This design was run with modified .lib files in place of the original ASAP7 PDK's. Gate delays, capacitances and power were changed (see the excerpt below), so these are not the results of the original ASAP7. The PDK's .lef, .gds and wire RC files are unchanged.

**src/rtl/aes_stream_wrapper.sv**
```systemverilog
// Packs a 32-bit word stream into AES-128 blocks, tracks them through the fixed-latency core, unpacks ciphertext.
// Latency: the last input word to the first output word is CORE_LAT+1 cycles (issue edge + CORE_LAT edges to buffer write).
// Backpressure: the core cannot stall, so the 4th word of a block is held off (s_ready=0) until a buffer credit is free.
//
// Ports:
//   clk, rst_n                    clock (rising edge) and asynchronous active-low reset
//   key_in, key_load              cipher key and its one-cycle load strobe (honoured only when idle)
//   key_busy, key_err             key settling (input stalled) / sticky rejected-load flag
//   s_data, s_valid, s_ready      32-bit input word stream, valid/ready handshake
//   m_data, m_valid, m_ready      32-bit output word stream, valid/ready handshake
//   core_data_in, core_key        registered plaintext block and key to the AES core
//   core_data_out                 ciphertext block from the AES core
module aes_stream_wrapper #(
    parameter int CORE_LAT = 10,
    parameter int KEY_LAT  = 10,
    parameter int DEPTH    = 4
) (
    input  logic         clk,
    input  logic         rst_n,
    input  logic [0:127] key_in,
    input  logic         key_load,
    output logic         key_busy,
    output logic         key_err,
    input  logic [0:31]  s_data,
    input  logic         s_valid,
    output logic         s_ready,
    output logic [0:31]  m_data,
    output logic         m_valid,
    input  logic         m_ready,
    output logic [0:127] core_data_in,
    output logic [0:127] core_key,
    input  logic [0:127] core_data_out
);

    localparam int CW = $clog2(DEPTH + 1);
    localparam int PW = (DEPTH > 1) ? $clog2(DEPTH) : 1;
    localparam int KW = $clog2(KEY_LAT + 1);

    localparam logic [CW-1:0] CREDIT_MAX = CW'(DEPTH);
    localparam logic [PW-1:0] PTR_LAST   = PW'(DEPTH - 1);
    localparam logic [KW-1:0] KEY_CNT    = KW'(KEY_LAT);

    // Input packer state: words 0..2 are staged, word 3 goes straight into core_data_in.
    logic [1:0]          wcnt;
    logic [0:95]         stage;

    // Credits cover both in-flight tags and buffered blocks, so a block is only
    // issued when the buffer is guaranteed to have room when it emerges.
    logic [CW-1:0]       credit;
    logic [CORE_LAT-1:0] tag;

    // Output block buffer and unpacker state.
    logic [0:127]        buf_mem [DEPTH];
    logic [PW-1:0]       wptr;
    logic [PW-1:0]       rptr;
    logic [CW-1:0]       fcnt;
    logic [1:0]          rcnt;
    logic [0:127]        head;

    // Key settle down-counter.
    logic [KW-1:0]       kcnt;

    logic idle;
    logic key_accept;
    logic s_fire;
    logic issue;
    logic buf_wr;
    logic m_fire;
    logic pop;

    assign idle       = (wcnt == 2'd0) && (credit == '0);
    assign key_busy   = (kcnt != '0);
    assign key_accept = key_load && idle && !key_busy;

    // A key load that lands while idle wins over an input word in the same cycle.
    assign s_ready = !key_busy && !(key_load && idle) &&
                     ((wcnt != 2'd3) || (credit < CREDIT_MAX));
    assign s_fire  = s_valid && s_ready;
    assign issue   = s_fire && (wcnt == 2'd3);

    // The tag that entered with a block reaches the last stage exactly when
    // the core presents that block's ciphertext.
    assign buf_wr  = tag[CORE_LAT-1];

    assign m_valid = (fcnt != '0);
    assign m_fire  = m_valid && m_ready;
    assign pop     = m_fire && (rcnt == 2'd3);

    assign head    = buf_mem[rptr];
    assign m_data  = head[{rcnt, 5'd0} +: 32];

    always_ff @(posedge clk or negedge rst_n) begin
        if (!rst_n) begin
            wcnt         <= '0;
            stage        <= '0;
            core_data_in <= '0;
            core_key     <= '0;
            credit       <= '0;
            tag          <= '0;
            wptr         <= '0;
            rptr         <= '0;
            fcnt         <= '0;
            rcnt         <= '0;
            kcnt         <= '0;
            key_err      <= 1'b0;
            for (int i = 0; i < DEPTH; i++) begin
                buf_mem[i] <= '0;
            end
        end else begin
            tag <= {tag[CORE_LAT-2:0], issue};

            if (s_fire) begin
                if (wcnt == 2'd3) begin
                    core_data_in <= {stage, s_data};
                end else begin
                    stage[{wcnt, 5'd0} +: 32] <= s_data;
                end
                wcnt <= wcnt + 2'd1;
            end

            if (issue && !pop) begin
                credit <= credit + CW'(1);
            end else if (!issue && pop) begin
                credit <= credit - CW'(1);
            end

            if (buf_wr) begin
                buf_mem[wptr] <= core_data_out;
                wptr          <= (wptr == PTR_LAST) ? '0 : wptr + PW'(1);
            end

            if (m_fire) begin
                rcnt <= rcnt + 2'd1;
                if (rcnt == 2'd3) begin
                    rptr <= (rptr == PTR_LAST) ? '0 : rptr + PW'(1);
                end
            end

            if (buf_wr && !pop) begin
                fcnt <= fcnt + CW'(1);
            end else if (!buf_wr && pop) begin
                fcnt <= fcnt - CW'(1);
            end

            if (key_accept) begin
                core_key <= key_in;
                kcnt     <= KEY_CNT;
            end else if (kcnt != '0) begin
                kcnt <= kcnt - KW'(1);
            end

            if (key_load && !key_accept) begin
                key_err <= 1'b1;
            end
        end
    end

endmodule
```
**config.mk**
```make
export PLATFORM = asap7
export DESIGN_NAME = aes_stream_wrapper
export DESIGN_NICKNAME = d
export VERILOG_FILES = /design/src/rtl/aes_stream_wrapper.sv
export SDC_FILE = /design/constraint.sdc
export NUM_CORES = 1
export LEC_CHECK = 0
export ABC_AREA = 1
export BC_NLDM_LIB_FILES = /design/modified/asap7sc7p5t_AO_RVT_FF_nldm_211120.lib /design/modified/asap7sc7p5t_INVBUF_RVT_FF_nldm_220122.lib /design/modified/asap7sc7p5t_OA_RVT_FF_nldm_211120.lib /design/modified/asap7sc7p5t_SIMPLE_RVT_FF_nldm_211120.lib /design/modified/asap7sc7p5t_SEQ_RVT_FF_nldm_220123.lib
export BUFFER_PORTS_ARGS = -buffer_cell BUFx2_ASAP7_75t_R
export CAP_MARGIN = 10
export CORE_MARGIN = 1.2
export CORE_UTILIZATION = 60
export CORNER = BC
export CTS_BUF_LIST = BUFx8_ASAP7_75t_R
export CTS_CLUSTER_SIZE = 16
export DETAILED_ROUTE_END_ITERATION = 10
export HOLD_SLACK_MARGIN = 10.0
export PLACE_DENSITY = 0.91
export SLEW_MARGIN = 30
export SYNTH_ARGS = -nofsm -noshare
export SYNTH_HDL_FRONTEND = slang
export SYNTH_SLANG_ARGS = --single-unit
```
**constraint.sdc**
```tcl
# times in ps, capacitances in fF
create_clock -name clk -period 1030 [get_ports clk]
set_input_delay 206 -clock clk [delete_from_list [all_inputs] [get_ports clk]]
set_output_delay 206 -clock clk [all_outputs]
set_load 0.5 [all_outputs]
```
**asap7_excerpts/config.mk**
```make
# Some lines of asap7/config.mk
# A value set with ?= is a default, which the design's own settings replace.
export DONT_USE_CELLS          = *x1p*_ASAP7* *xp*_ASAP7*
export DONT_USE_CELLS          += SDF* ICG*
export PLACE_DENSITY ?= 0.60
export MIN_ROUTING_LAYER       ?= M2
export MIN_CLK_ROUTING_LAYER   ?= M4
export MAX_ROUTING_LAYER       ?= M7
```
**asap7_excerpts/tech.lef**
```lef
# Some lines of asap7/lef/asap7_tech_1x_201209.lef
LAYER M1
  TYPE ROUTING ;
  DIRECTION VERTICAL ;
  PITCH 0.036 ;
  WIDTH 0.018 ;
END M1
LAYER M2
  TYPE ROUTING ;
  DIRECTION HORIZONTAL ;
  WIDTH 0.018 ;
  PITCH 0.045 0.036 ;
END M2
LAYER M3
  TYPE ROUTING ;
  DIRECTION VERTICAL ;
  PITCH 0.036 ;
  WIDTH 0.018 ;
END M3
LAYER M4
  TYPE ROUTING ;
  DIRECTION HORIZONTAL ;
  PITCH 0.048 ;
  WIDTH 0.024 ;
END M4
LAYER M5
  TYPE ROUTING ;
  DIRECTION VERTICAL ;
  PITCH 0.048 ;
  WIDTH 0.024 ;
END M5
LAYER M6
  TYPE ROUTING ;
  DIRECTION HORIZONTAL ;
  PITCH 0.064 ;
  WIDTH 0.032 ;
END M6
LAYER M7
  TYPE ROUTING ;
  DIRECTION VERTICAL ;
  PITCH 0.064 ;
  WIDTH 0.032 ;
  TYPE ROUTING ;
  DIRECTION VERTICAL ;
END M7
# Some lines of asap7/lef/asap7sc7p5t_28_R_1x_220121a.lef
SITE asap7sc7p5t
  CLASS CORE ;
  SIZE 0.054 BY 0.270 ;
END asap7sc7p5t
```
**asap7_excerpts/setRC.tcl**
```tcl
# Some lines of asap7/setRC.tcl
# Resistance in kohm and capacitance in fF, per um of wire. Final timing uses extracted values instead.
set_layer_rc -layer M2 -resistance 4.62311E-02 -capacitance 1.84542E-01
set_layer_rc -layer M3 -resistance 3.63251E-02 -capacitance 1.53955E-01
set_layer_rc -layer M4 -resistance 2.03083E-02 -capacitance 1.89434E-01
set_layer_rc -layer M5 -resistance 1.93005E-02 -capacitance 1.71593E-01
set_layer_rc -layer M6 -resistance 1.18619E-02 -capacitance 1.76146E-01
set_layer_rc -layer M7 -resistance 1.25311E-02 -capacitance 1.47030E-01
set_wire_rc -signal -resistance 3.23151E-02 -capacitance 1.73323E-01
set_wire_rc -clock -resistance 5.13971E-02 -capacitance 1.44549E-01
```
**asap7_excerpts/modified/cells.lib**
```liberty
/* Modified .lib (not the original ASAP7 values) */
/* An excerpt, not the whole library; the values are the modified ones that the flow read. It holds,
   for a selection of cell families, the type with the most total area after synthesis of the first
   run. Some cells of the worst setup path after layout of the first run are included. Delay tables
   are given for some arcs of that path, cut to the rows and columns near its slews and loads. Where
   several tables fit an arc's edges, the slowest sets its delay; tables that set no delay on this
   path are left out. The other tables are samples, cut to their first index points. Units and
   nominal conditions, the same in each file, are given once. Everything else is left out. */
/* /design/modified/asap7sc7p5t_AO_RVT_FF_nldm_211120.lib (modified) */
library (asap7sc7p5t_AO_RVT_FF_nldm_211120) {
  delay_model : table_lookup;
  capacitive_load_unit (1,ff);
  leakage_power_unit : "1pW";
  time_unit : "1ps";
  voltage_unit : "1V";
  input_threshold_pct_fall : 50;
  input_threshold_pct_rise : 50;
  nom_voltage : 0.77;
  output_threshold_pct_fall : 50;
  output_threshold_pct_rise : 50;
  slew_lower_threshold_pct_fall : 10;
  slew_lower_threshold_pct_rise : 10;
  slew_upper_threshold_pct_fall : 90;
  slew_upper_threshold_pct_rise : 90;
  lu_table_template (delay_template_7x7_x1) {
    variable_1 : input_net_transition;
    variable_2 : total_output_net_capacitance;
  }
  power_lut_template (power_template_7x7_x1) {
    variable_1 : input_transition_time;
    variable_2 : total_output_net_capacitance;
  }
  cell (AO21x1_ASAP7_75t_R) {
    area : 0.08748;
    leakage_power () {
      value : 167.311;
    }
    pin (Y) {
      direction : output;
      function : "(A1 * A2) + (B)";
      timing () {
        related_pin : "B";
        timing_sense : positive_unate;
        timing_type : combinational;
        when : "(!A1 * A2)";
        cell_fall (delay_template_7x7_x1) {
          index_1 ("80, 160, 320");
          index_2 ("1.44, 2.88, 5.76");
          values ( \
            "48.6734, 55.4928, 67.6073", \
            "61.8773, 68.994, 81.2772", \
            "81.9101, 89.7379, 102.833" \
          );
        }
      }
      internal_power () {
        related_pin : "B";
        when : "(!A1 * !A2)";
        rise_power (power_template_7x7_x1) {
          index_1 ("5, 10");
          index_2 ("0.72, 1.44, 2.88");
          values ( \
            "0.100896, 0.105643, 0.109759", \
            "0.0960514, 0.0999572, 0.104218" \
          );
        }
      }
    }
    pin (A1) {
      direction : input;
      capacitance : 0.75021;
      rise_capacitance : 0.75021;
      fall_capacitance : 0.740032;
    }
    pin (A2) {
      direction : input;
      capacitance : 0.767349;
      rise_capacitance : 0.767349;
      fall_capacitance : 0.767141;
    }
    pin (B) {
      direction : input;
      capacitance : 0.7677;
      rise_capacitance : 0.75845;
      fall_capacitance : 0.7677;
    }
  }
  cell (AOI21x1_ASAP7_75t_R) {
    area : 0.11664;
    pin (Y) {
      direction : output;
      function : "(!A1 * !B) + (!A2 * !B)";
      timing () {
        related_pin : "B";
        timing_sense : negative_unate;
        timing_type : combinational;
        when : "(A1 * !A2)";
        cell_rise (delay_template_7x7_x1) {
          index_1 ("20, 40");
          index_2 ("0.36, 0.72, 1.44");
          values ( \
            "17.1987, 19.4553, 23.553", \
            "22.0021, 24.9094, 30.2955" \
          );
        }
      }
    }
    pin (A1) {
      direction : input;
      capacitance : 1.50015;
      rise_capacitance : 1.48017;
      fall_capacitance : 1.50015;
    }
    pin (A2) {
      direction : input;
      capacitance : 1.31862;
      rise_capacitance : 1.3175;
      fall_capacitance : 1.31862;
    }
    pin (B) {
      direction : input;
      capacitance : 1.50236;
      rise_capacitance : 1.50236;
      fall_capacitance : 1.49935;
    }
  }
}
/* /design/modified/asap7sc7p5t_INVBUF_RVT_FF_nldm_220122.lib (modified) */
library (asap7sc7p5t_INVBUF_RVT_FF_nldm_211120) {
  lu_table_template (delay_template_7x7_x1) {
    variable_1 : input_net_transition;
    variable_2 : total_output_net_capacitance;
  }
  cell (BUFx2_ASAP7_75t_R) {
    area : 0.0729;
    leakage_power () {
      value : 111.333;
    }
    pin (Y) {
      direction : output;
      function : "A";
      timing () {
        related_pin : "A";
        timing_sense : positive_unate;
        timing_type : combinational;
        cell_rise (delay_template_7x7_x1) {
          index_1 ("20, 40");
          index_2 ("1.44, 2.88");
          values ( \
            "23.0954, 26.1903", \
            "28.1039, 31.2984" \
          );
        }
      }
    }
    pin (A) {
      direction : input;
      capacitance : 0.490486;
      rise_capacitance : 0.490486;
      fall_capacitance : 0.4902;
    }
  }
  cell (BUFx6f_ASAP7_75t_R) {
    area : 0.1458;
    pin (Y) {
      direction : output;
      function : "A";
      timing () {
        related_pin : "A";
        timing_sense : positive_unate;
        timing_type : combinational;
        cell_fall (delay_template_7x7_x1) {
          index_1 ("20, 40, 80");
          index_2 ("2.88, 5.76, 11.52");
          values ( \
            "22.1948, 24.4143, 28.0733", \
            "28.1538, 30.4965, 34.3251", \
            "36.5125, 39.06, 43.1775" \
          );
        }
      }
    }
    pin (A) {
      direction : input;
      capacitance : 1.13319;
      rise_capacitance : 1.13319;
      fall_capacitance : 1.13018;
    }
  }
  cell (INVx1_ASAP7_75t_R) {
    area : 0.04374;
    leakage_power () {
      value : 61.9708;
    }
    pin (Y) {
      direction : output;
      function : "!A";
      timing () {
        related_pin : "A";
        timing_sense : negative_unate;
        timing_type : combinational;
        cell_rise (delay_template_7x7_x1) {
          index_1 ("5, 10");
          index_2 ("0.72, 1.44");
          values ( \
            "5.40546, 7.46082", \
            "6.94372, 9.21103" \
          );
        }
      }
    }
    pin (A) {
      direction : input;
      capacitance : 0.656367;
      rise_capacitance : 0.656331;
      fall_capacitance : 0.656367;
    }
  }
}
/* /design/modified/asap7sc7p5t_OA_RVT_FF_nldm_211120.lib (modified) */
library (asap7sc7p5t_OA_RVT_FF_nldm_211120) {
  lu_table_template (delay_template_7x7_x1) {
    variable_1 : input_net_transition;
    variable_2 : total_output_net_capacitance;
  }
  power_lut_template (power_template_7x7_x1) {
    variable_1 : input_transition_time;
    variable_2 : total_output_net_capacitance;
  }
  cell (OA21x2_ASAP7_75t_R) {
    area : 0.10206;
    leakage_power () {
      value : 208.372;
    }
    pin (Y) {
      direction : output;
      function : "(A1 * B) + (A2 * B)";
      internal_power () {
        related_pin : "B";
        when : "(!A1 * A2)";
        rise_power (power_template_7x7_x1) {
          index_1 ("5, 10, 20");
          index_2 ("1.44, 2.88");
          values ( \
            "0.141504, 0.148052", \
            "0.137659, 0.143773", \
            "0.134559, 0.138934" \
          );
        }
      }
    }
    pin (A1) {
      direction : input;
      capacitance : 0.69256;
      rise_capacitance : 0.683334;
      fall_capacitance : 0.69256;
    }
    pin (A2) {
      direction : input;
      capacitance : 0.726309;
      rise_capacitance : 0.726309;
      fall_capacitance : 0.726232;
    }
    pin (B) {
      direction : input;
      capacitance : 0.71268;
      rise_capacitance : 0.71268;
      fall_capacitance : 0.704762;
    }
  }
  cell (OAI21x1_ASAP7_75t_R) {
    area : 0.11664;
    pin (Y) {
      direction : output;
      function : "(!A1 * !A2) + (!B)";
      timing () {
        related_pin : "A2";
        timing_sense : negative_unate;
        timing_type : combinational;
        cell_rise (delay_template_7x7_x1) {
          index_1 ("10, 20, 40");
          index_2 ("2.88, 5.76, 11.52");
          values ( \
            "14.5557, 21.9715, 36.7406", \
            "16.9769, 24.4292, 39.1984", \
            "20.7792, 29.0819, 43.893" \
          );
        }
      }
    }
    pin (A1) {
      direction : input;
      capacitance : 1.38792;
      rise_capacitance : 1.38792;
      fall_capacitance : 1.37191;
    }
    pin (A2) {
      direction : input;
      capacitance : 1.20839;
      rise_capacitance : 1.20692;
      fall_capacitance : 1.20839;
    }
    pin (B) {
      direction : input;
      capacitance : 1.54436;
      rise_capacitance : 1.54366;
      fall_capacitance : 1.54436;
    }
  }
}
/* /design/modified/asap7sc7p5t_SIMPLE_RVT_FF_nldm_211120.lib (modified) */
library (asap7sc7p5t_SIMPLE_RVT_FF_nldm_250407) {
  lu_table_template (delay_template_7x7) {
    variable_1 : input_net_transition;
    variable_2 : total_output_net_capacitance;
  }
  cell (AND2x2_ASAP7_75t_R) {
    area : 0.08748;
    cell_leakage_power : 181.865;
    leakage_power () {
      value : 181.865;
    }
    pin (Y) {
      direction : output;
      function : "(A * B)";
      timing () {
        related_pin : "A";
        timing_sense : positive_unate;
        timing_type : combinational;
        cell_rise (delay_template_7x7) {
          index_1 ("5, 10, 20");
          index_2 ("1.44, 2.88, 5.76");
          values ( \
            "20.2305, 23.6946, 29.6701", \
            "21.5809, 25.0416, 31.0093", \
            "23.9907, 27.4699, 33.4552" \
          );
        }
      }
    }
    pin (A) {
      direction : input;
      capacitance : 0.51463;
      rise_capacitance : 0.51463;
      fall_capacitance : 0.504355;
    }
    pin (B) {
      direction : input;
      capacitance : 0.52508;
      rise_capacitance : 0.524286;
      fall_capacitance : 0.52508;
    }
  }
  cell (FAx1_ASAP7_75t_R) {
    area : 0.20412;
    cell_leakage_power : 261.774;
    leakage_power () {
      value : 261.774;
    }
    pin (CON) {
      direction : output;
      function : "(!A * !B) + (!A * !CI) + (!B * !CI)";
      timing () {
        related_pin : "A";
        timing_sense : negative_unate;
        timing_type : combinational;
        cell_rise (delay_template_7x7) {
          index_1 ("5, 10, 20");
          index_2 ("0.72, 1.44");
          values ( \
            "14.327, 18.1825", \
            "15.7084, 19.5769", \
            "18.2354, 22.1036" \
          );
        }
      }
    }
    pin (SN) {
      direction : output;
      function : "(A * B * !CI) + (A * !B * CI) + (!A * B * CI) + (!A * !B * !CI)";
    }
    pin (A) {
      direction : input;
      capacitance : 1.98198;
      rise_capacitance : 1.98198;
      fall_capacitance : 1.98016;
    }
    pin (B) {
      direction : input;
      capacitance : 2.17472;
      rise_capacitance : 2.17155;
      fall_capacitance : 2.17472;
    }
    pin (CI) {
      direction : input;
      capacitance : 1.60175;
      rise_capacitance : 1.59957;
      fall_capacitance : 1.60175;
    }
  }
  cell (NAND2x1_ASAP7_75t_R) {
    area : 0.08748;
    cell_leakage_power : 144.585;
    leakage_power () {
      value : 144.585;
    }
    pin (Y) {
      direction : output;
      function : "(!A) + (!B)";
      timing () {
        related_pin : "A";
        timing_sense : negative_unate;
        timing_type : combinational;
        cell_rise (delay_template_7x7) {
          index_1 ("5, 10, 20");
          index_2 ("0.72, 1.44, 2.88");
          values ( \
            "12.2528, 15.4164, 21.5659", \
            "14.8425, 18.025, 24.2163", \
            "19.425, 23.2116, 29.6471" \
          );
        }
      }
    }
    pin (A) {
      direction : input;
      capacitance : 1.23004;
      rise_capacitance : 1.23004;
      fall_capacitance : 1.19165;
    }
    pin (B) {
      direction : input;
      capacitance : 1.23183;
      rise_capacitance : 1.22999;
      fall_capacitance : 1.23183;
    }
  }
  cell (NOR2x1_ASAP7_75t_R) {
    area : 0.08748;
    cell_leakage_power : 80.7363;
    leakage_power () {
      value : 80.7363;
    }
    pin (Y) {
      direction : output;
      function : "(!A * !B)";
      timing () {
        related_pin : "B";
        timing_sense : negative_unate;
        timing_type : combinational;
        cell_fall (delay_template_7x7) {
          index_1 ("10, 20, 40");
          index_2 ("0.72, 1.44, 2.88");
          values ( \
            "9.22186, 11.794, 16.353", \
            "11.4534, 14.8545, 20.2934", \
            "14.4511, 18.872, 26.0096" \
          );
        }
      }
    }
    pin (A) {
      direction : input;
      capacitance : 1.12212;
      rise_capacitance : 1.08433;
      fall_capacitance : 1.12212;
    }
    pin (B) {
      direction : input;
      capacitance : 1.13732;
      rise_capacitance : 1.13732;
      fall_capacitance : 1.1353;
    }
  }
  cell (OR2x2_ASAP7_75t_R) {
    area : 0.08748;
    cell_leakage_power : 196.51;
    leakage_power () {
      value : 196.51;
    }
    pin (Y) {
      direction : output;
      function : "(A) + (B)";
      timing () {
        related_pin : "A";
        timing_sense : positive_unate;
        timing_type : combinational;
        cell_rise (delay_template_7x7) {
          index_1 ("5, 10");
          index_2 ("1.44, 2.88, 5.76");
          values ( \
            "20.5685, 23.9602, 29.9392", \
            "22.8159, 26.1988, 32.1889" \
          );
        }
      }
    }
    pin (A) {
      direction : input;
      capacitance : 0.72339;
      rise_capacitance : 0.707504;
      fall_capacitance : 0.72339;
    }
    pin (B) {
      direction : input;
      capacitance : 0.720773;
      rise_capacitance : 0.720773;
      fall_capacitance : 0.720053;
    }
  }
  cell (TIEHIx1_ASAP7_75t_R) {
    area : 0.04374;
    cell_leakage_power : 2.36103;
    leakage_power () {
      value : 2.36103;
    }
    pin (H) {
      direction : output;
      function : "1";
    }
  }
  cell (XOR2x2_ASAP7_75t_R) {
    area : 0.16038;
    cell_leakage_power : 201.882;
    leakage_power () {
      value : 201.882;
    }
    pin (Y) {
      direction : output;
      function : "(A * !B) + (!A * B)";
      timing () {
        related_pin : "A";
        timing_sense : non_unate;
        timing_type : combinational;
        cell_rise (delay_template_7x7) {
          index_1 ("5, 10, 20");
          index_2 ("1.44, 2.88, 5.76");
          values ( \
            "26.0527, 28.9684, 33.9319", \
            "27.7076, 30.628, 35.5905", \
            "30.5857, 33.5086, 38.4742" \
          );
        }
      }
    }
    pin (A) {
      direction : input;
      capacitance : 1.00578;
      rise_capacitance : 0.927906;
      fall_capacitance : 1.00578;
    }
    pin (B) {
      direction : input;
      capacitance : 1.09256;
      rise_capacitance : 1.09256;
      fall_capacitance : 1.08595;
    }
  }
}
/* /design/modified/asap7sc7p5t_SEQ_RVT_FF_nldm_220123.lib (modified) */
library (asap7sc7p5t_SEQ_RVT_FF_nldm_220123) {
  lu_table_template (delay_template_7x7) {
    variable_1 : input_net_transition;
    variable_2 : total_output_net_capacitance;
  }
  power_lut_template (passive_power_template_7x1) {
    variable_1 : input_transition_time;
  }
  cell (DFFASRHQNx1_ASAP7_75t_R) {
    area : 0.37908;
    leakage_power () {
      value : 467.144;
    }
    pin (QN) {
      direction : output;
      function : "IQN";
      timing () {
        related_pin : "CLK";
        timing_sense : non_unate;
        timing_type : rising_edge;
        cell_fall (delay_template_7x7) {
          index_1 ("10, 20, 40");
          index_2 ("0.72, 1.44, 2.88");
          values ( \
            "53.657, 59.1888, 68.0952", \
            "57.6081, 63.1312, 72.0497", \
            "63.4597, 68.9782, 77.8837" \
          );
        }
      }
    }
    pin (CLK) {
      direction : input;
      capacitance : 0.548436;
      rise_capacitance : 0.548436;
      fall_capacitance : 0.548224;
      internal_power () {
        when : "(!D * !RESETN * !SETN * !QN)";
        rise_power (passive_power_template_7x1) {
          index_1 ("5, 10, 20");
          values ( \
            "0.183975, 0.181313, 0.178735" \
          );
        }
      }
    }
    pin (D) {
      direction : input;
      capacitance : 0.679538;
      rise_capacitance : 0.679538;
      fall_capacitance : 0.676357;
    }
    pin (RESETN) {
      direction : input;
      capacitance : 0.875171;
      rise_capacitance : 0.875171;
      fall_capacitance : 0.87233;
    }
    pin (SETN) {
      direction : input;
      capacitance : 1.26926;
      rise_capacitance : 1.2667;
      fall_capacitance : 1.26926;
    }
    ff (IQN,IQNN) {
      clear : "!SETN";
      clocked_on : "CLK";
      next_state : "!D";
      preset : "!RESETN";
    }
  }
}
```
# results with the modified .lib
# The excerpt's cells in the synthesized netlist of the first run
synth_cells_by_type:
  columns: ["lib_cell", "n", "total_area_um2"]
  rows:
  - ["DFFASRHQNx1", 893, 338.518]
  - ["AO21x1", 877, 76.720]
  - ["OA21x2", 422, 43.069]
  - ["NAND2x1", 407, 35.604]
  - ["NOR2x1", 395, 34.555]
  - ["BUFx2", 257, 18.735]
  - ["INVx1", 390, 17.059]
  - ["AND2x2", 133, 11.635]
  - ["OAI21x1", 53, 6.182]
  - ["AOI21x1", 45, 5.249]
  - ["XOR2x2", 9, 1.443]
  - ["BUFx6f", 9, 1.312]
  - ["FAx1", 1, 0.204]
  - ["OR2x2", 2, 0.175]
  - ["TIEHIx1", 1, 0.044]
  - ["other types (13)", 226, 22.818]
  - ["total", 4120, 613.322]

# Slew, load and delay along the final worst setup path of the first run
# Extracted parasitics: loads include the wires, and delays are computed at the effective capacitance, not at the whole load.
layout_launch:
  path_type: "register to output"
  launch_clk_at_ps: 98.3
layout_arcs:
  columns: ["lib_cell", "arc", "edges", "wire_delay_in_ps", "input_slew_ps", "output_load_fF", "arc_delay_ps", "out_arrival_ps"]
  rows:
  - ["DFFASRHQNx1", "CLK->QN", "rise->fall", 0.0, 14.6, 2.46, 67.3, 165.6]
  - ["BUFx6f", "A->Y", "fall->fall", 0.1, 35.2, 4.86, 28.2, 193.9]
  - ["BUFx16f", "A->Y", "fall->fall", 0.3, 11.7, 54.70, 27.9, 222.1]
  - ["BUFx16f", "A->Y", "fall->fall", 17.4, 65.3, 53.66, 45.7, 285.2]
  - ["BUFx3", "A->Y", "fall->fall", 15.7, 63.3, 58.29, 77.1, 378.0]
  - ["AO21x1", "B->Y", "fall->fall", 33.2, 182.0, 1.68, 65.8, 477.0]
  - ["AOI21x1", "B->Y", "fall->rise", 0.1, 25.3, 1.21, 23.9, 501.0]
  - ["NOR2x1", "B->Y", "rise->fall", 0.1, 30.0, 0.84, 13.6, 514.7]
  - ["AO21x1", "A1->Y", "fall->fall", 0.1, 14.8, 1.55, 33.3, 548.0]
  - ["OAI21x1", "A2->Y", "fall->rise", 0.2, 22.2, 3.12, 17.8, 566.0]
  - ["BUFx2", "A->Y", "rise->rise", 1.0, 25.9, 0.79, 23.2, 590.2]
layout_capture:
  arrival_ps: 590.2
  required_ps: 824.0
  setup_slack_ps: 233.8

# results with the modified .lib
==> results of run 1 <==
==> registers in the layout, indices dropped and copies added, names as in the netlist, 3 cells and up <==
| signal | count |
|---|---|
| buf_mem | 512 |
| core_data_in | 128 |
| core_key | 128 |
| credit | 3 |
| fcnt | 3 |
| kcnt | 4 |
| stage | 96 |
| tag | 10 |
==> cells by family after synthesis <==
group / count (synthesis)
compound gates: 1459
xor+xnor: 9
fa+ha+maj: 1
buf+inv: 690
flops: 893
other cells: 1
simple gates: 1067
==> routing by layer <==
layer | vias to the layer above | part of all wire | GRT usage
M6 | 0 | 0.00047 | 0
M1 | 15200 | - | -
M4 | 513 | 0.20 | 0.0793
M7 | - | 0 | 0
M5 | 6 | 0.052 | 0.0492
M3 | 4395 | 0.47 | 0.280
M2 | 23400 | 0.28 | 0.321
==> Yosys cell counts, drive strengths merged <==
| cell type | n | area share |
|---|---|---|
| AND2 | 133 | 0.019 |
| AND3 | 118 | 0.017 |
| AO21 | 877 | 0.13 |
| AOI21 | 45 | 0.0086 |
| BUF | 298 | 0.037 |
| DFFASRHQN | 893 | 0.55 |
| FA | 1 | 0.00033 |
| INV | 392 | 0.028 |
| NAND2 | 412 | 0.059 |
| NOR2 | 398 | 0.057 |
| NOR3 | 3 | 0.00078 |
| OA21 | 422 | 0.070 |
| OA211 | 44 | 0.0084 |
| OA22 | 17 | 0.0040 |
| OAI21 | 53 | 0.010 |
| OAI22 | 1 | 0.00024 |
| OR2 | 2 | 0.00029 |
| OR3 | 1 | 0.00014 |
| TIEHI | 1 | 0.000071 |
| XOR2 | 9 | 0.0024 |
==> metrics by stage <==
stage | instances | cell area [µm²] | setup slack, ps
floorplan | 5012 | 652 | 555
global placement | 5639 | 687 | 329
detailed placement | 5645 | 688 | 320
CTS | 5840 | 713 | 257
global route | 5861 | 719 | 217
finish | 5861 | 719 | 234
==> power by group <==
part | leakage (nW) | internal [mW] | switching (mW)
sequential | 239 | 1.02 | 0.353
combinational | 388 | 0.974 | 1.34
clock | 26.1 | 0.285 | 0.488
==> final cells by class <==
cell class | count | area (µm²) | share of cell area
Multi-Input combinational cell | 2536 | 235 | 0.327
Clock buffer | 117 | 20.5 | 0.0285
Timing Repair Buffer | 659 | 56.3 | 0.0783
Inverter | 392 | 17.3 | 0.0240
Clock inverter | 78 | 3.83 | 0.00533
Sequential cell | 893 | 339 | 0.471
Tie cell | 893 | 39.1 | 0.0543
Tap cell | 293 | 8.54 | 0.0119
==> worst paths after layout <==
| path | end | slack (ps) | startpoint |
|---|---|---|---|
| worst max-delay path | m_data[6] | 234 | rptr[1] |
| worst min-delay path | tag[8] | 36 | tag[7] |
| worst max register to register | core_data_in[18] | 344 | wcnt[0] |
| worst min register to register | tag[8] | 36 | tag[7] |
| max in group asynchronous | core_key[39] | 602 | rst_n |
| min in group asynchronous | buf_mem[112] | 108 | rst_n |
==> worst register-to-register path: stages (launching register included) <==
cell	delay [ps]
DFFASRHQNx1	81
NOR2x2	75
INVx1	39
NOR2x1	28
NOR3x1	79
BUFx3	80
NAND2x2	37
BUFx3	58
BUFx6f	47
BUFx16f	42
BUFx16f	42
NOR2x1	37
AO21x1	32
==> summary.txt, run 1 <==
Status
  • Status: finished, violations left
  • Violated checks: max-slew violations

Detailed routing
  • Via count: 43600
  • Final WL: 14.9 mm
  • WL M3: 6.95 mm
  • M4 wire len: 3.05 mm
  • Routed Antenna Nets: 0
  • Drt pass-1 iters: 4
  • Via/cell ratio: 7.43
  • Drt drc: 0
  • WL per Instance: 2.55 µm
  • M2 Wirelength: 4.14 mm
  • Drt initial violations: 1265

Power
  • P per Cell Area: 6190 mW/mm²
  • Leakage: 653 nW
  • Tot Pwr: 4.45 mW
  • Peak VDD IR: 0.00283 V

Die
  • Die H: 34.4 µm
  • Die width: 34.4 µm
  • Row count: 117
  • I/O pins: 585
  • DIE AREA: 0.00118 mm²
  • Initial Util: 0.608
  • Core Region: 0.00101 mm²

STA
  • Fmax: 1260 MHz
  • Final period utilization: 0.773
  • Final TNS setup: 0 ps
  • Min Tclk post-route: 796 ps
  • Max_slew headroom: -0.0896
  • Slew Limit Fails: 18
  • Final hold vios: 0
  • RSZ-0062 raised after global routing: no
  • Final setup fails: 0
  • Worst Tran Pin Value: 349 ps
  • Hold_ws: 36.4 ps
  • Clk_skew: 8.17 ps

Clock network
  • Clock transition at the registers of the reported paths: 16 ps
  • Post-CTS Hold Buffers: 0
  • Post-CTS Setup Inserts: 0
  • Clk root buf: BUFx8
  • Num CTS Buffers: 115
  • PostCTS Resize Cnt: 0
  • Htree depth: 3
  • Maximum buffer depth of the clock tree: 3
  • Clock Sinks: 893
  • Clock latency on the worst-skew pair: 103 ps
  • CTS tree: done

Layout
  • Final nets: 5784
  • Layout area overhead: 17.3%
  • Most frequent cells in the layout: 893 x DFFASRHQNx1, 893 x TIEHIx1, 877 x AO21x1, 583 x BUFx2, 442 x INVx1
  • Share of layout cells above drive strength 1: 0.260
  • Final Util: 0.713
  • Layout fillers: 4350
  • # diodes: 0

Logic synthesis
  • Adder-cell share of the synthesized area: 0.000333
  • Area share of xor/xnor cells in the synthesized design: 0.00235
  • Simple-Gate Fraction of Synth Area: 0.153
  • Post-Syn Instances: 4120
  • Yosys reg bits: 893
  • Yosys warnings: 1
  • Synthesized area per cell: 0.149 µm²
  • Synth cell types: 28
  • Seq/Total Area, Yosys: 0.552
  • Largest family of logic cells by synthesized area: compound AO/OA/AOI/OAI gates
  • Synthesized cell area: 613 µm²
  • Compound-cell area share of the yosys netlist: 0.227

GRT
  • Largest net degree at the start of global routing: 116
  • Gr usage total: 0.146
  • Vias in the first global route: 39000
  • Global-route wire length before repair: 22.2 mm
  • Remaining Overflow, GRT: 0

Critical path
  • Critical Path RT: 824 ps
  • Worst path bufs/invs: 5
  • Critical-path top delay cell: BUFx3
  • Setup CP Type: flip-flop to primary output
  • Worst-path fanout max: 58
  • CP top delay family: buffers and inverters
  • Slowest stage delay, CP: 77 ps
  • CP Cell Sequence: BUFx6f -> BUFx16f -> BUFx16f -> BUFx3 -> AO21x1 -> AOI21x1 -> NOR2x1 -> AO21x1 -> OAI21x1 -> BUFx2
  • R2R cell count: 12
  • Startpoint Class: flip-flop
  • CP Capture Type: primary output
  • WP data arrival: 590 ps
  • Crit path depth: 10

Placement
  • DP HPWL: 9.97 mm
  • Final GP Congestion: 0.589
  • IO Port Bufs: 584

Flow run
  • Max-cap violations: 0

Worst hold path
  • Hold depth: 1
  • HP Class: flip-flop to flip-flop
(Power assumes the default switching activity.)
==> inputs of run 2 (changes only) <==
Clock period 1030 ps to 800 ps, I/O delays scaled along.
# results with the modified .lib
==> summary.txt, run 2 (same netlist as run 1, synthesis figures left out) <==
Critical path
  • Worst-path fanout max: 49 (-16%)
  • Reg2reg start: wcnt[1]
  • Register-to-Register Setup Slack: 246 ps (-98 ps)
  • CP Capture Type: primary output
  • Setup CP Type: flip-flop to primary output
  • Critical Path RT: 640 ps (-184 ps)
  • Startpoint Class: flip-flop
  • R2R cell count: 9 (-3)
  • WP data arrival: 503 ps (-87 ps)
  • Capturing point of the worst reg2reg path: stage[89]

Clock network
  • Post-CTS Setup Inserts: 0 (unchanged)
  • Clock transition at the registers of the reported paths: 15 ps (about the same)
  • Clock Sinks: 893 (unchanged)
  • Clock latency on the worst-skew pair: 102 ps (about the same)
  • Clk root buf: BUFx8
  • Num CTS Buffers: 117 (+1.7%)
  • Htree depth: 3 (unchanged)
  • PostCTS Resize Cnt: 0 (unchanged)
  • Post-CTS Hold Buffers: 0 (unchanged)
  • Maximum buffer depth of the clock tree: 3 (unchanged)
  • CTS tree: done

Die
  • DIE AREA: 0.00118 mm² (unchanged)
  • Row count: 117 (unchanged)
  • Initial Util: 0.608 (unchanged)
  • Die width: 34.4 µm (unchanged)
  • I/O pins: 585 (unchanged)
  • Die H: 34.4 µm (unchanged)
  • Core Region: 0.00101 mm² (unchanged)

GRT
  • Largest net degree at the start of global routing: 128 (+10%)
  • Remaining Overflow, GRT: 0 (unchanged)
  • Global-route wire length before repair: 22.8 mm (+2.7%)
  • Vias in the first global route: 39800 (+1.9%)
  • Gr usage total: 0.152 (+0.00527)

Power
  • Peak VDD IR: 0.00392 V (+39%)
  • Flop pwr share: 0.305 (-0.002)
  • Sw power: 2.84 mW (+31%)
  • Logic pwr share: 0.519 (about the same)
  • Sw frac: 0.492 (+0.00324)
  • Tot Pwr: 5.77 mW (+30%)
  • Clock group share of total power: 0.175 (about the same)
  • Cell internal pwr: 2.93 mW (+29%)
  • P per Cell Area: 8000 mW/mm² (+29%)
  • Leakage: 655 nW (+0.27%)

Flow run
  • Max-cap violations: 0 (unchanged)

Worst hold path
  • HP Class: flip-flop to flip-flop
  • Worst Hold End: tag[4]
  • Hold depth: 1 (unchanged)
  • Hold_sp: tag[3]

STA
  • Final hold vios: 0 (unchanged)
  • Clk_skew: 5.94 ps (-2.23 ps)
  • Final period utilization: 0.829
  • Fmax: 1510 MHz
  • Worst Tran Pin Value: 266 ps (-82.3 ps)
  • Min Tclk post-route: 663 ps
  • Max_slew headroom: 0.167 (+0.257)
  • Final TNS setup: 0 ps (unchanged)
  • RSZ-0062 raised after global routing: no
  • Slew Limit Fails: 0 (-18)
  • Final setup fails: 0 (unchanged)
  • Post-route worst setup slack: 137 ps (-96.8 ps)

Placement
  • Final GP Congestion: 0.605 (+2.8%)
  • IO Port Bufs: 584 (unchanged)
  • DP Worst Slack: 240 ps (-80.1 ps)
  • DP HPWL: 10.6 mm (+6.5%)

Status
  • Status: complete, no violations

Layout
  • Final Util: 0.716 (+0.00263)
  • Layout area overhead: 17.7%
  • Footprint of the multi-input gates: 235 µm² (unchanged)
  • Final nets: 5806 (+0.38%)
  • Register area: 339 µm² (unchanged)
  • Biggest register: buf_mem
  • Most frequent cells in the layout: 893 x DFFASRHQNx1, 893 x TIEHIx1, 877 x AO21x1, 583 x BUFx2, 442 x INVx1
  • Layout fillers: 4398 (+1.1%)
  • # diodes: 0 (unchanged)
  • Top Registers: buf_mem (512), core_data_in (128), core_key (128)
  • Share of layout cells above drive strength 1: 0.263 (+0.00278)
  • Max reg flops: 512 (unchanged)

Detailed routing
  • Drt drc: 0 (unchanged)
  • Via count: 44100 (+1.3%)
  • Routed Antenna Nets: 0 (unchanged)
  • Final WL: 15.3 mm (+2.5%)
  • WL per Instance: 2.60 µm (+2.1%)
  • Drt initial violations: 1287 (+1.7%)
  • Drt pass-1 iters: 4 (unchanged)
  • Via/cell ratio: 7.50 (+0.89%)
[run 2: layer usage]
metal	track usage	share of wire	wire length, µm
M5	0.0503	0.051	781
M4	0.0808	0.20	3100
M2	0.324	0.27	4100
M3	0.298	0.48	7300
M7	0	0	0
M6	0.000414	0.00098	15
[run 2: worst max-delay path by stage]
| stage | depth (start not counted) | end | start | slack, ps |
|---|---|---|---|---|
| after floorplan | 8 | m_data[11] | rptr[0] | 371 |
| after global placement | 10 | stage[90] | key_load | 250 |
| after detailed placement | 10 | stage[87] | key_load | 240 |
| after CTS | 8 | m_data[22] | rptr[1] | 146 |
| after global routing | 8 | m_data[13] | rptr[0] | 127 |
| final | 8 | m_data[13] | rptr[0] | 137 |
[run 2: stage by stage]
stage / instances / hold WS (ps) / area, µm²
floorplan: 5012 / 42.4 / 652
global placement: 5662 / 42.9 / 689
detailed placement: 5666 / 42.9 / 691
CTS: 5862 / 39.7 / 715
global route: 5882 / 41.0 / 722
finish: 5882 / 39.3 / 722
[run 2: layout make-up]
cell class	instances	share of cell area
sequential	893	0.469
multi-input combinational	2536	0.326
timing repair buffer	679	0.0809
tie	893	0.0541
clock buffer	121	0.0293
inverter	392	0.0239
tap	293	0.0118
clock inverter	75	0.00513
[run 2: worst max-delay path, stage by stage, from the launching register on]
cell and delay [ps]:
DFFASRHQNx1 80, INVx3 55, BUFx6f 59, BUFx3 54, AO21x1 42, OA21x2 19
AO21x1 29, OAI21x1 12, BUFx2 21
[run 2: power by group through the flow]
stage	combinational [mW]	sequential, mW	clock [mW]
after detailed placement	2.94	1.77	0
after global placement	2.91	1.76	0
after global routing	3.12	1.79	1.06
final	3.00	1.76	1.01
after CTS	2.96	1.76	1.00
after floorplan	2.30	1.72	0
==> inputs of run 3 (changes only) <==
Clock period 800 ps to 675 ps, I/O delays scaled along.
# results with the modified .lib
==> summary.txt, run 3 (same netlist as run 1, synthesis figures left out) <==
Status
  • Status: complete, no violations

Layout
  • Biggest register: buf_mem
  • Share of layout cells above drive strength 1: 0.263 (+0.000631)
  • Layout fillers: 4447 (+1.1%)
  • Final nets: 5802 (-0.069%)
  • Top Registers: buf_mem (512), core_data_in (128), core_key (128)
  • # diodes: 0 (unchanged)
  • Most frequent cells in the layout: 893 x DFFASRHQNx1, 893 x TIEHIx1, 877 x AO21x1, 583 x BUFx2, 437 x INVx1
  • Max reg flops: 512 (unchanged)
  • Layout area overhead: 17.1%

Power
  • P per Cell Area: 9460 mW/mm² (+18%)
  • Peak VDD IR: 0.00709 V (+81%)
  • Leakage: 646 nW (-1.3%)

Die
  • Die width: 34.4 µm (unchanged)
  • Die H: 34.4 µm (unchanged)
  • DIE AREA: 0.00118 mm² (unchanged)
  • Core Region: 0.00101 mm² (unchanged)
  • I/O pins: 585 (unchanged)
  • Row count: 117 (unchanged)
  • Initial Util: 0.608 (unchanged)

GRT
  • Global-route wire length before repair: 22.6 mm (-1.0%)
  • Layer with the highest usage: M2
  • GRT M2 Usage: 0.329 (+0.00436)
  • Gr usage total: 0.149 (-0.00287)
  • Largest net degree at the start of global routing: 130 (+1.6%)
  • M3 GRT Util: 0.285 (-0.0125)
  • Remaining Overflow, GRT: 0 (unchanged)
  • M4 Usage GRT: 0.0783 (-0.00257)
  • Vias in the first global route: 39900 (+0.39%)

Detailed routing
  • Drt pass-1 iters: 4 (unchanged)
  • Via count: 43700 (-0.98%)
  • Drt drc: 0 (unchanged)
  • Via/cell ratio: 7.43 (-0.95%)
  • Drt initial violations: 1196 (-7.1%)
  • M4 wire len: 3.07 mm (-1.1%)
  • Final WL: 15.0 mm (-1.9%)
  • M2 Wirelength: 4.09 mm (-0.24%)
  • WL M3: 7.07 mm (-3.1%)
  • Routed Antenna Nets: 0 (unchanged)
  • WL per Instance: 2.55 µm (-1.9%)

Clock network
  • Clock Sinks: 893 (unchanged)
  • Maximum buffer depth of the clock tree: 3 (unchanged)
  • CTS tree: done
  • Post-CTS Setup Inserts: 0 (unchanged)
  • Post-CTS Hold Buffers: 0 (unchanged)
  • Clk root buf: BUFx8
  • Num CTS Buffers: 116 (-0.85%)
  • Clock transition at the registers of the reported paths: 16 ps (about the same)
  • Clock latency on the worst-skew pair: 105 ps (+3 ps)
  • Htree depth: 3 (unchanged)
  • PostCTS Resize Cnt: 0 (unchanged)

STA
  • Final TNS setup: 0 ps (unchanged)
  • Hold_ws: 36.9 ps (-2.41 ps)
  • Slew Limit Fails: 0 (unchanged)
  • Min Tclk post-route: 625 ps
  • Max_slew headroom: 0.247 (+0.0797)
  • RSZ-0062 raised after global routing: no
  • Worst Tran Pin Value: 241 ps (-25.5 ps)
  • Clk_skew: 8.78 ps (+2.84 ps)
  • Fmax: 1600 MHz
  • Final hold vios: 0 (unchanged)
  • Final period utilization: 0.925
  • Final setup fails: 0 (unchanged)

Placement
  • IO Port Bufs: 584 (unchanged)
  • Final GP Congestion: 0.588 (-2.7%)
  • DP HPWL: 10.3 mm (-2.6%)

Flow run
  • Max-cap violations: 0 (unchanged)

Critical path
  • CP Capture Type: primary output
  • Slowest stage delay, CP: 83 ps (+3 ps)
  • Worst path bufs/invs: 3 (-1)
  • CP Cell Sequence: INVx3 -> BUFx6f -> AO21x1 -> AOI21x1 -> NOR2x1 -> OA21x2 -> OAI21x1 -> BUFx2
  • CP top delay family: buffers and inverters
  • WP data arrival: 490 ps (-13 ps)
  • Setup CP Type: flip-flop to primary output
  • Critical-path top delay cell: DFFASRHQNx1
  • Worst-path fanout max: 49 (unchanged)
  • Startpoint Class: flip-flop
  • Critical Path RT: 540 ps (-100 ps)

Worst hold path
  • HP Class: flip-flop to flip-flop
-- run 3: cell count changes in the layout (fill, tap and decap cells not counted), sizes merged --
cell,before,now
BUF,800,792
CKINVDC,0,1
INV,467,472
-- run 3: final timing paths --
| kind | start | to | slack (ps) | cells after the start |
|---|---|---|---|---|
| worst max-delay path | rptr[0] | m_data[23] | 50 | 8 |
| max in group asynchronous | rst_n | core_key[55] | 410 | 4 |
| worst min-delay path | tag[8] | tag[9] | 37 | 1 |
| min in group asynchronous | rst_n | buf_mem[77] | 42 | 1 |
| worst min register to register | tag[8] | tag[9] | 37 | 1 |
| worst max register to register | kcnt[0] | core_data_in[47] | 125 | 8 |
-- run 3: where the power goes --
| group | switching (mW) | leakage [nW] | internal, mW |
|---|---|---|---|
| Combinational | 2.04 | 381 | 1.47 |
| Clock | 0.757 | 26.6 | 0.437 |
| Sequential | 0.545 | 239 | 1.55 |
-- run 3: layout make-up --
type / count / area, µm² / area share
clock buffers: 116 / 20.3 / 0.0283
flip-flops and latches: 893 / 339 / 0.471
clock inverters: 81 / 4.43 / 0.00617
multi-input cells: 2536 / 235 / 0.328
repair buffers: 676 / 54.7 / 0.0762
tie cells: 893 / 39.1 / 0.0544
well taps: 293 / 8.54 / 0.0119
inverters: 392 / 17.3 / 0.0240
-- run 3: routing by layer --
metal | vias to the layer above | share of wire
M1 | 15300 | -
M2 | 23500 | 0.27
M3 | 4382 | 0.47
M4 | 541 | 0.20
M5 | 10 | 0.050
M6 | 2 | 0.0015
M7 | - | 0
-- run 3: stage by stage --
stage,power (mW),std cells,instance area [µm²],setup slack [ps],utilization
final,6.80,5880,718,50.3,0.712
after global routing,7.04,5880,718,32.0,0.712
after CTS,6.74,5872,716,47.7,0.710
after detailed placement,5.55,5675,691,97.1,0.685
after global placement,5.49,5675,691,104,0.685
after floorplan,4.76,5012,652,271,-
-- run 3: worst register-to-register path: stages, from the launching register on --
cell and delay [ps]:
DFFASRHQNx1 78, NAND2x2 37, NOR3x1 33, OAI21x1 18, NOR3x1 81, NAND2x2 137
BUFx6f 60, NOR2x1 62, AO21x1 36
